<file path="src/rtl/led_arb_pkg.sv">
// Shared constants, state encoding and a constant clog2 helper for the
// LED blink-code arbiter.
package led_arb_pkg;

  localparam logic [1:0] S_IDLE = 2'd0;
  localparam logic [1:0] S_ON   = 2'd1;
  localparam logic [1:0] S_OFF  = 2'd2;
  localparam logic [1:0] S_GAP  = 2'd3;

  // Width of one requester's blink-count field.
  localparam int CNT_W = 4;

  typedef enum logic [1:0] {
    ST_IDLE = S_IDLE,
    ST_ON   = S_ON,
    ST_OFF  = S_OFF,
    ST_GAP  = S_GAP
  } state_e;

  function automatic int clog2(input int value);
    int r;
    r = 0;
    for (int i = 0; i < 31; i++) begin
      if ((1 << i) < value) r = i + 1;
    end
    return r;
  endfunction

endpackage

</file>
<file path="src/rtl/tick_gen.sv">
// Timing prescaler: one-cycle tick every TICK_DIV cycles while run is high,
// held at zero while run is low so each phase starts on a fresh tick period.
module tick_gen
  import led_arb_pkg::*;
#(
  parameter int TICK_DIV = 5000000
) (
  input  logic clk,
  input  logic reset,
  input  logic run,
  output logic tick
);

  localparam int PW = (clog2(TICK_DIV) < 1) ? 1 : clog2(TICK_DIV);
  localparam logic [PW-1:0] LAST = PW'(TICK_DIV - 1);

  logic [PW-1:0] cnt_q, cnt_d;

  always_comb begin
    cnt_d = cnt_q + PW'(1);
    if (!run || (cnt_q == LAST)) cnt_d = '0;
  end

  always_ff @(posedge clk) begin
    if (reset) cnt_q <= '0;
    else       cnt_q <= cnt_d;
  end

  assign tick = run && (cnt_q == LAST);

endmodule

</file>
<file path="src/rtl/led_blink_arbiter.sv">
// Round-robin arbiter sharing one LED between NUM_REQ requesters; the granted
// requester's blink code is played with prescaled on/off/gap timing.
module led_blink_arbiter
  import led_arb_pkg::*;
#(
  parameter int NUM_REQ   = 4,
  parameter int TICK_DIV  = 5000000,
  parameter int ON_TICKS  = 3,
  parameter int OFF_TICKS = 3,
  parameter int GAP_TICKS = 10
) (
  input  logic                     clk,
  input  logic                     reset,
  input  logic [NUM_REQ-1:0]       req,
  input  logic [CNT_W*NUM_REQ-1:0] count,
  output logic [NUM_REQ-1:0]       grant,
  output logic [NUM_REQ-1:0]       done,
  output logic                     led,
  output logic                     busy
);

  localparam int IDX_W  = clog2(NUM_REQ);
  localparam int MAX_OF = (ON_TICKS > OFF_TICKS) ? ON_TICKS : OFF_TICKS;
  localparam int MAX_PH = (MAX_OF > GAP_TICKS) ? MAX_OF : GAP_TICKS;
  localparam int PH_W   = (clog2(MAX_PH) < 1) ? 1 : clog2(MAX_PH);

  localparam logic [PH_W-1:0]  ON_LAST  = PH_W'(ON_TICKS - 1);
  localparam logic [PH_W-1:0]  OFF_LAST = PH_W'(OFF_TICKS - 1);
  localparam logic [PH_W-1:0]  GAP_LAST = PH_W'(GAP_TICKS - 1);
  localparam logic [IDX_W-1:0] IDX_LAST = IDX_W'(NUM_REQ - 1);

  state_e              state_q, state_d;
  logic [NUM_REQ-1:0]  grant_q, grant_d;
  logic [NUM_REQ-1:0]  done_q, done_d;
  logic                led_q, led_d;
  logic [IDX_W-1:0]    last_q, last_d;
  logic [CNT_W-1:0]    rem_q, rem_d;
  logic [PH_W-1:0]     phase_q, phase_d;

  logic                tick;
  logic [IDX_W-1:0]    cand;
  logic [IDX_W-1:0]    win_idx;
  logic [NUM_REQ-1:0]  win_oh;
  logic [CNT_W-1:0]    cnt_arr [NUM_REQ];

  for (genvar g = 0; g < NUM_REQ; g++) begin : g_cnt
    assign cnt_arr[g] = count[g*CNT_W +: CNT_W];
  end

  tick_gen #(
    .TICK_DIV (TICK_DIV)
  ) u_tick_gen (
    .clk   (clk),
    .reset (reset),
    .run   (state_q != ST_IDLE),
    .tick  (tick)
  );

  // Scan from farthest to nearest so the nearest set bit after last_q wins.
  always_comb begin
    cand    = '0;
    win_idx = '0;
    for (int i = NUM_REQ; i >= 1; i--) begin
      cand = IDX_W'((int'(last_q) + i) % NUM_REQ);
      if (req[cand]) win_idx = cand;
    end
  end

  assign win_oh = NUM_REQ'(1) << win_idx;

  always_comb begin
    state_d = state_q;
    grant_d = grant_q;
    done_d  = '0;
    led_d   = led_q;
    last_d  = last_q;
    rem_d   = rem_q;
    phase_d = phase_q;
    if (tick) phase_d = phase_q + PH_W'(1);

    case (state_q)
      ST_IDLE: begin
        if (|req) begin
          grant_d = win_oh;
          last_d  = win_idx;
          rem_d   = cnt_arr[win_idx];
          if (cnt_arr[win_idx] != '0) begin
            state_d = ST_ON;
            led_d   = 1'b1;
          end else begin
            state_d = ST_GAP;
            led_d   = 1'b0;
          end
        end
      end
      ST_ON: begin
        led_d = 1'b1;
        if (tick && (phase_q == ON_LAST)) begin
          led_d   = 1'b0;
          if (rem_q != '0) rem_d = rem_q - CNT_W'(1);
          state_d = ST_OFF;
        end
      end
      ST_OFF: begin
        led_d = 1'b0;
        if (tick && (phase_q == OFF_LAST)) begin
          if (rem_q == '0) begin
            state_d = ST_GAP;
          end else begin
            state_d = ST_ON;
            led_d   = 1'b1;
          end
        end
      end
      ST_GAP: begin
        led_d = 1'b0;
        if (tick && (phase_q == GAP_LAST)) begin
          done_d  = grant_q;
          grant_d = '0;
          state_d = ST_IDLE;
        end
      end
      default: state_d = ST_IDLE;
    endcase

    // Each phase measures its length from its own entry.
    if (state_d != state_q) phase_d = '0;
  end

  always_ff @(posedge clk) begin
    if (reset) begin
      state_q <= ST_IDLE;
      grant_q <= '0;
      done_q  <= '0;
      led_q   <= 1'b0;
      last_q  <= IDX_LAST;
      rem_q   <= '0;
      phase_q <= '0;
    end else begin
      state_q <= state_d;
      grant_q <= grant_d;
      done_q  <= done_d;
      led_q   <= led_d;
      last_q  <= last_d;
      rem_q   <= rem_d;
      phase_q <= phase_d;
    end
  end

  assign grant = grant_q;
  assign done  = done_q;
  assign led   = led_q;
  assign busy  = (state_q != ST_IDLE);

endmodule

</file>
<file path="config.mk">
export PLATFORM = ihp-sg13g2
export DESIGN_NAME = led_blink_arbiter
export DESIGN_NICKNAME = d
export VERILOG_FILES = /design/src/rtl/led_arb_pkg.sv /design/src/rtl/tick_gen.sv /design/src/rtl/led_blink_arbiter.sv
export SDC_FILE = /design/constraint.sdc
export NUM_CORES = 1
export LEC_CHECK = 0
export ABC_AREA = 0
export BUFFER_PORTS_ARGS = -buffer_cell sg13g2_buf_4
export CELL_PAD_IN_SITES_DETAIL_PLACEMENT = 0
export CELL_PAD_IN_SITES_GLOBAL_PLACEMENT = 1
export CORE_UTILIZATION = 47
export DETAILED_ROUTE_END_ITERATION = 16
export HOLD_SLACK_MARGIN = 0.08
export PLACE_DENSITY = 0.84
export SETUP_SLACK_MARGIN = 0.02
export SLEW_MARGIN = 20
export SYNTH_ARGS = -nofsm -noshare
export SYNTH_HDL_FRONTEND = slang
export SYNTH_HIERARCHICAL = 1
export SYNTH_SLANG_ARGS = --single-unit
export TNS_END_PERCENT = 30
</file>
<file path="constraint.sdc">
create_clock -name clk -period 1.84 [get_ports clk]
set_input_delay 0.184 -clock clk [delete_from_list [all_inputs] [get_ports clk]]
set_output_delay 0.184 -clock clk [all_outputs]
set_load 0.1 [all_outputs]
</file>
==> results of run 1 <==
-- flip-flops by register name, indices dropped and copies added (netlist names) --
register,count
done,4
grant,4
last_q,2
led,1
phase_q,4
rem_q,4
state_q,2
u_tick_gen/cnt_q,23
-- cells by family after synthesis --
kind of cell	share of synthesized area, %
xor+xnor	6.13
buf+inv	4.44
simple gates	27.2
compound gates	9.80
flops	47.9
mux	4.20
other cells	0.323
-- routing by layer --
layer	part of all wire, %	track usage, %	wire (µm)	vias up
Metal4	1.3	0	96	2
Metal3	44	9.54	3240	23
Metal5	0.19	0	14	-
Metal1	-	-	-	1137
Metal2	55	16.3	4090	918
-- stage by stage --
stage	hold WS, ns	total power, W	TNS (ns)	std cells
floorplan	0.274	0.00151	0	313
global placement	0.282	0.00157	0	352
detailed placement	0.289	0.00157	0	352
CTS	0.0993	0.00197	0	365
global route	0.0861	0.00203	-0.00252	366
finish	0.108	0.00195	0	366
-- final cells by class --
class / instances / area (µm²) / area share [%]
inverters: 12 / 65.3 / 1.20
clock inverters: 4 / 21.8 / 0.401
multi-input cells: 203 / 2150 / 39.6
repair buffers: 50 / 588 / 10.8
clock buffers: 9 / 131 / 2.41
tie cells: 44 / 319 / 5.88
flip-flops and latches: 44 / 2160 / 39.7
-- where the power goes --
part	total (W)	internal (W)	switching (W)
clock network	0.000400	0.000186	0.000213
logic	0.000221	0.0000981	0.000123
registers	0.00133	0.00132	0.0000140
-- repair_timing --
action,CTS,global route
setup buffers,0,1
hold endpoints to repair,0,0
endpoints found under the setup margin,0,15
resized for setup,0,3
-- synthesized netlist by cell type, types with 3 or more instances --
| library cell | number | area share (%) |
|---|---|---|
| a21o_1 | 3 | 0.85 |
| a21oi_1 | 12 | 2.4 |
| a22oi_1 | 6 | 1.4 |
| and2_1 | 15 | 3.0 |
| buf_1 | 3 | 0.48 |
| buf_2 | 3 | 0.61 |
| buf_8 | 3 | 1.6 |
| dfrbpq_1 | 44 | 48 |
| inv_1 | 12 | 1.5 |
| mux4_1 | 4 | 3.4 |
| nand2_1 | 16 | 2.6 |
| nand2b_1 | 4 | 0.81 |
| nand3_1 | 10 | 2.0 |
| nand4_1 | 9 | 2.2 |
| nor2_1 | 34 | 5.5 |
| nor2b_1 | 4 | 0.81 |
| nor3_1 | 8 | 1.6 |
| nor4_1 | 11 | 2.7 |
| o21ai_1 | 22 | 4.4 |
| or2_1 | 7 | 1.4 |
| or3_1 | 7 | 2.0 |
| xnor2_1 | 12 | 3.9 |
| xor2_1 | 7 | 2.3 |
-- path summary, 6_finish.rpt --
kind,slack (ns),start,cells past startpoint,endpoint
max,0.17,u_tick_gen/cnt_q[1],11,rem_q[2]
min,0.11,reset,2,state_q[1]
max reg2reg,0.17,u_tick_gen/cnt_q[1],11,rem_q[2]
min reg2reg,0.29,grant[3],1,done[3]
-- worst reg2reg max path, delay by kind of cell, from the launching register on --
kind            cells  stage delay (ns)
buf+inv             2             0.25
simple gates        6             0.87
compound gates      3             0.21
flops               1             0.22
==> results_dict.tcl, run 1 <==
set metrics [dict create \
    status "finished clean" \
    crit_path_max_fanout 5 \
    postLayoutCoreUtil_pct 59.0 \
    startpoint_type "flop" \
    finalSetupViolCount 0 \
    numCtsBuffers 9 \
    place.gp.congestion 0.540 \
    fillers 519 \
    end_kind "flop" \
    nets 386 \
    cts_sinks 44 \
    die_w_um 133 \
    vdd_ir_drop_max_uv 4140 \
    finalWorstPathRequiredPeriod_ns 1.67 \
    postCtsHoldBufs 0 \
    syn-instance-count 271 \
    cp.arrival_ns 1.78 \
    drv_slew 0 \
    fin_crit_sh_pct 90.6 \
    power-per-cell-area_nw_per_um2 360 \
    post-dp-hpwl_um 5930 \
    fp.dieH_um 133 \
    clk_pin_slew_ns 0.05 \
    antenna_found_initial 0 \
    drv_fanout 0 \
    synthFlopType "dfrbpq_1" \
    drt_iter0_drc 113 \
    cts_buffer_depth 2 \
    start_util_pct 48.8 \
    layout_setup_ws_ns 0.174 \
    drc_errors 0 \
    drive_above_1_share_pct 12.8 \
    antenna_left 0 \
    clkLatencyLatePin_ns 0.23 \
    cp.buffers_inverters 2 \
    core_um2 9210 \
    grt_usage_pct 6.24 \
    num_vias 2080 \
    die-area_um2 17600 \
    crit_family "simple AND/OR/NAND/NOR gates" \
    maxSlewHeadroom_pct 87.0 \
    tightest_slew_ns 0.325 \
    diodes 0 \
    num_io_pins 32 \
    yosysWarnings 4 \
    final_cell_area_um2 5430 \
    cts_tree "built" \
    max-cap-violations 0 \
    synth-seq-cells 44 \
    rows 25 \
    drtPass1Iterations 4 \
    avgRoutedWirePerCell_um 20.3 \
    post_dp_cell_area_um2 5250 \
    required_ns 1.95 \
    wirelength_um 7450 \
    fmax_ghz 0.600 \
    grt_setup_unrepaired "true" \
    crit_slowest_cell "and4_2" \
    overflow 0 \
    p_leak_nw 257 \
    area_delta_synth_final_pct 20.7 \
    synthesis.area_per_instance_um2 16.6 \
    cpPeakStageDelay_ns 0.24 \
    ys_seq_area_share_pct 47.9 \
    vias_per_cell 5.68 \
    crit_chain "and4_2, nand4_1, nor3_2, nand3b_1, buf_1, nor4_2, buf_1, o21ai_1, a22oi_1, or2_1, o21ai_1" \
    cts_root_buf "buf_4" \
    syn_area_um2 4500 \
    place_ws_ns 0.138 \
    fin_skew_ns 0.00538 \
    layout_common_cells "44 x dfrbpq_1, 44 x tiehi, 40 x buf_4" \
    hold_violations 0 \
    grt_max_degree 9 \
    tap-cell-count 0 \
    path_class "flop to flop" \
    grt_pass1_vias 2103 \
    hold_path.class "input pin to flop" \
    synth_cell_types 34 \
    grt_pass1_wl_um 12400 \
    io_buffer_count 31 \
    htree_num_levels 3 \
]
(Power assumes the default switching activity.)
==> run 2, diff against run 1 <==
--- a/config.mk
+++ b/config.mk
@@ -15,2 +15,3 @@
 export PLACE_DENSITY = 0.84
+export REMOVE_ABC_BUFFERS = 1
 export SETUP_SLACK_MARGIN = 0.02
--- a/constraint.sdc
+++ b/constraint.sdc
@@ -3,2 +3,2 @@
 set_output_delay 0.184 -clock clk [all_outputs]
-set_load 0.1 [all_outputs]
+set_load 0.005 [all_outputs]
==> run 2 against run 1 <==
  * Cell area grew 0.27%
  * Register-to-register slack improved by 0.02 ns
  * Global-route usage fell by 0.28 points
  * Utilization is 0.16 points higher
  * Flip-flop and latch count unchanged
  * Sequential share of layout area hardly changed
  * Non-clock buffer count increased by 1
  * Routed wire length grew 0.17%
  * Clock skew fell by 0.0020 ns
  * Critical path type unchanged
  * Largest power group unchanged
==> results_dict.tcl, run 2 (synthesis results as in run 1) <==
set metrics [dict create \
    status "finished clean" \
    grt_usage_pct 5.96 \
    cts_root_buf "buf_4" \
    area_delta_synth_final_pct 21.1 \
    wl_metal4_um 81 \
    grt_setup_unrepaired "false" \
    clk_pin_slew_ns 0.05 \
    avgRoutedWirePerCell_um 20.3 \
    vias_per_cell 5.68 \
    io_buffer_count 31 \
    drc_errors 0 \
    die-area_um2 17600 \
    grt_max_degree 9 \
    cts_buffer_depth 2 \
    htree_num_levels 3 \
    power-per-cell-area_nw_per_um2 354 \
    die_w_um 133 \
    drt_iter0_drc 110 \
    cts_sinks 44 \
    nets 387 \
    place.gp.congestion 0.551 \
    drtPass1Iterations 4 \
    drv_fanout 0 \
    fp.dieH_um 133 \
    antenna_left 0 \
    max-cap-violations 0 \
    drv_slew 0 \
    wirelength_um 7460 \
    diodes 0 \
    cts_tree "built" \
    maxSlewHeadroom_pct 87.2 \
    grt_pass1_wl_um 11800 \
    startpoint_type "flop" \
    hold_violations 0 \
    antenna_found_initial 0 \
    core_um2 9210 \
    metal3_length_um 3410 \
    required_ns 1.95 \
    tap-cell-count 0 \
    cp.arrival_ns 1.76 \
    numCtsBuffers 9 \
    r2r-start "u_tick_gen/cnt_q[12]" \
    regMostFlops "u_tick_gen/cnt_q" \
    post-dp-hpwl_um 5670 \
    fin_crit_sh_pct 89.4 \
    largest_reg_flops 23 \
    vdd_ir_drop_max_uv 3740 \
    layout_common_cells "44 x tiehi, 41 x dfrbpq_1, 40 x buf_4" \
    p_leak_nw 255 \
    wl_metal2_um 3960 \
    num_io_pins 32 \
    drive_above_1_share_pct 14.2 \
    tightest_slew_ns 0.322 \
    clkLatencyLatePin_ns 0.23 \
    fillers 515 \
    hold_slack_ns 0.108 \
    start_util_pct 48.8 \
    hold_path.class "input pin to flop" \
    path_class "flop to flop" \
    mostFrequentLayoutCell "tiehi" \
    fmax_ghz 0.608 \
    finalSetupViolCount 0 \
    grt_pass1_vias 2098 \
    hold_start "reset" \
    overflow 0 \
    fin_skew_ns 0.00338 \
    finalSetupTns_ns 0 \
    finalWorstPathRequiredPeriod_ns 1.65 \
    startpoint "u_tick_gen/cnt_q[12]" \
    end_kind "flop" \
    rows 25 \
    num_vias 2083 \
    crit_path_max_fanout 6 \
]
==> run 2: changes by cell type in the layout (fill, tap and decap cells not counted), sizes merged <==
| cell | previous run | this run |
|---|---|---|
| buf | 59 | 60 |
==> run 2: final timing paths <==
| check | to | slack, ns | depth (start not counted) |
|---|---|---|---|
| worst min-delay path | rem_q[0] | 0.11 | 2 |
| worst max-delay path | phase_q[3] | 0.19 | 10 |
| worst min register to register | done[3] | 0.29 | 1 |
| worst max register to register | phase_q[3] | 0.19 | 10 |
==> run 2: per-stage QoR <==
step / total power, W / cell area, µm² / utilization [%] / instances / setup WS, ns
4_1_cts: 0.00194 / 5390 / 58.5 / 363 / 0.0866
3_5_place_dp: 0.00154 / 5240 / 56.9 / 350 / 0.117
2_1_floorplan: 0.00146 / 4670 / - / 303 / 0.145
3_3_place_gp: 0.00154 / 5240 / 56.9 / 350 / 0.128
5_1_grt: 0.00200 / 5450 / 59.1 / 367 / 0.0253
6_report: 0.00193 / 5450 / 59.1 / 367 / 0.194
==> run 2: final cells by class <==
cell class	count	area, µm²	share of cell area, %
tie	44	319	5.86
clock buffer	9	131	2.40
multi-input combinational	203	2150	39.4
sequential	44	2160	39.7
timing repair buffer	51	601	11.0
clock inverter	4	21.8	0.400
inverter	12	65.3	1.20
==> run 2: report_power, final <==
group | switching [W] | internal, W
clock | 0.000215 | 0.000186
combinational | 0.0000897 | 0.0000977
sequential | 0.0000159 | 0.00132
total | 0.000321 | 0.00160
==> run 2: repair_timing <==
action,4_1_cts,5_1_grt
hold buffers,0,0
setup buffers,0,4
resized for setup,0,6
endpoints found under the setup margin,0,18
==> run 2: critical path, cell delays in order, from the launching register on <==
cell and delay [ns]:
dfrbpq_1 0.22, nor4_1 0.18, nand4_1 0.21, nor3_2 0.14, nand3b_1 0.17, buf_1 0.11, nor3_1 0.12, o21ai_1 0.10
and2_1 0.11, o21ai_1 0.09, nor2_1 0.07
==> run 2: per-layer routing <==
layer / up-vias / GRT usage (%) / part of all wire, %
Metal5: - / 0 / 0
Metal4: 0 / 0 / 1.1
Metal3: 22 / 10.0 / 46
Metal2: 926 / 14.3 / 53
Metal1: 1135 / - / -
==> run 3, diff against run 2 <==
Settings changed: CORE_UTILIZATION 47 to 30, PLACE_DENSITY 0.84 to 0.55.
==> run 3 against run 2 <==
  * Setup slack worse by 0.020 ns
  * Sequential power barely moved
  * Register-to-register slack lost 0.02 ns
  * Sequential share of layout area decreased by 0.36 points
  * Die area is 41% higher
  * Largest cell class unchanged
  * Critical endpoint is now rem_q[2]
  * Final cell count is 1.6% higher
==> results_dict.tcl, run 3 (synthesis results as in run 1) <==
set metrics [dict create \
    status "finished clean" \
    fin_crit_sh_pct 90.5 \
    seq_area_um2 2160 \
    grt_setup_unrepaired "false" \
    num_io_pins 32 \
    cpPeakStageDelay_ns 0.22 \
    wirelength_um 7870 \
    wl_metal2_um 4270 \
    drv_fanout 0 \
    num_vias 2047 \
    place_ws_ns 0.128 \
    area_delta_synth_final_pct 21.9 \
    fillers 964 \
    regMostFlops "u_tick_gen/cnt_q" \
    startpoint_type "flop" \
    drv_slew 0 \
    cts_tree "built" \
    drt_iter0_drc 99 \
    hold_path.class "input pin to flop" \
    antenna_found_initial 0 \
    required_ns 1.96 \
    end_kind "flop" \
    crit_path_frequent_cell "o21ai_1" \
    fp.dieH_um 157 \
    finalSetupTns_ns 0 \
    die-area_um2 24800 \
    drtPass1Iterations 4 \
    grt_usage_pct 4.71 \
    largest_reg_flops 23 \
    layout_setup_ws_ns 0.175 \
    metal2_usage_pct 11.8 \
    clkLatencyLatePin_ns 0.23 \
    crit_chain "nor4_1, nand4_1, nor3_2, nand3b_1, nor4_2, buf_1, o21ai_1, a22oi_1, or2_1, o21ai_1" \
    use_metal4_pct 0 \
    layout_common_cells "44 x dfrbpq_1, 44 x tiehi, 40 x buf_4" \
    diodes 0 \
    multiInputGateArea_um2 2150 \
    wl_metal4_um 76 \
    crit_path_max_fanout 5 \
    fin_skew_ns 0.00642 \
    grt_pass1_wl_um 13000 \
    cts_root_buf "buf_4" \
    postLayoutCoreUtil_pct 37.2 \
    p_leak_nw 596 \
    final_cell_area_um2 5480 \
    post_dp_cell_area_um2 5310 \
    avgRoutedWirePerCell_um 21.1 \
    place.gp.congestion 0.538 \
    path_class "flop to flop" \
    metal3_length_um 3520 \
    busiest_layer "Metal2" \
    tap-cell-count 0 \
    drive_above_1_share_pct 12.9 \
    maxSlewHeadroom_pct 89.1 \
    finalWorstPathRequiredPeriod_ns 1.67 \
    antenna_left 0 \
    vdd_ir_drop_max_uv 4680 \
    clk_pin_slew_ns 0.05 \
    start_util_pct 30.5 \
    post-dp-hpwl_um 6210 \
    nets 393 \
    overflow 0 \
    finalSetupViolCount 0 \
    grt_max_degree 9 \
    hold_violations 0 \
    tightest_slew_ns 0.274 \
    max-cap-violations 0 \
    crit_slowest_cell "dfrbpq_1" \
    htree_num_levels 3 \
    fmax_ghz 0.601 \
    cts_setup_buffers 0 \
    cts_sinks 44 \
    vias_per_cell 5.49 \
    numCtsBuffers 9 \
    power-per-cell-area_nw_per_um2 353 \
    cts_buffer_depth 2 \
    cp.arrival_ns 1.79 \
    rrSetupSlack_ns 0.17 \
    drc_errors 0 \
    die_w_um 157 \
    core_um2 14700 \
    grtUsagemetal3_pct 7.49 \
    rows 32 \
    grt_pass1_vias 2199 \
    io_buffer_count 31 \
]
run 3: cell count changes in the layout (fill, tap and decap cells not counted):
cell,before,now
dfrbpq_2,3,0
dfrbpq_1,41,44
buf_2,3,2
buf_1,17,24
run 3: layout make-up:
class / count / area share, %
flip-flops and latches: 44 / 39.3
repair buffers: 57 / 11.7
clock inverters: 4 / 0.397
clock buffers: 9 / 2.38
inverters: 12 / 1.19
tie cells: 44 / 5.83
multi-input cells: 203 / 39.2
run 3: metal layers:
metal   up-vias  share of wire, %
Metal1     1149                 -
Metal2      883                54
Metal3       15                45
Metal4        0              0.97
Metal5        -                 0
run 3: metrics by stage:
stage                     hold WS (ns)  total power, W  std cells
after floorplan                  0.237         0.00146        303
after global placement           0.283         0.00154        360
after detailed placement         0.283         0.00154        360
after CTS                        0.114         0.00196        373
after global routing            0.0992         0.00202        373
final                            0.121         0.00193        373
run 3: worst paths after layout:
| check | start | cells past startpoint | end |
|---|---|---|---|
| setup / recovery | u_tick_gen/cnt_q[13] | 10 | rem_q[2] |
| hold / removal | reset | 2 | grant[3] |
| setup reg to reg | u_tick_gen/cnt_q[13] | 10 | rem_q[2] |
| hold reg to reg | grant[3] | 1 | done[3] |
run 3: repair_timing:
action,4_1_cts,5_1_grt
gates resized for setup,0,2
endpoints found under the setup margin,0,17
hold buffers,0,0
run 3: critical path, delay by kind of cell (launching register included):
kind	cells	cell delay (ns)
AND/OR/NAND/NOR	6	0.95
AO/OA/AOI/OAI	3	0.21
flip-flops	1	0.22
buffers and inverters	1	0.15
run 3: power breakdown:
group	internal [W]	switching (W)
sequential	0.00132	0.0000129
clock	0.000186	0.000224
combinational	0.0000991	0.0000918
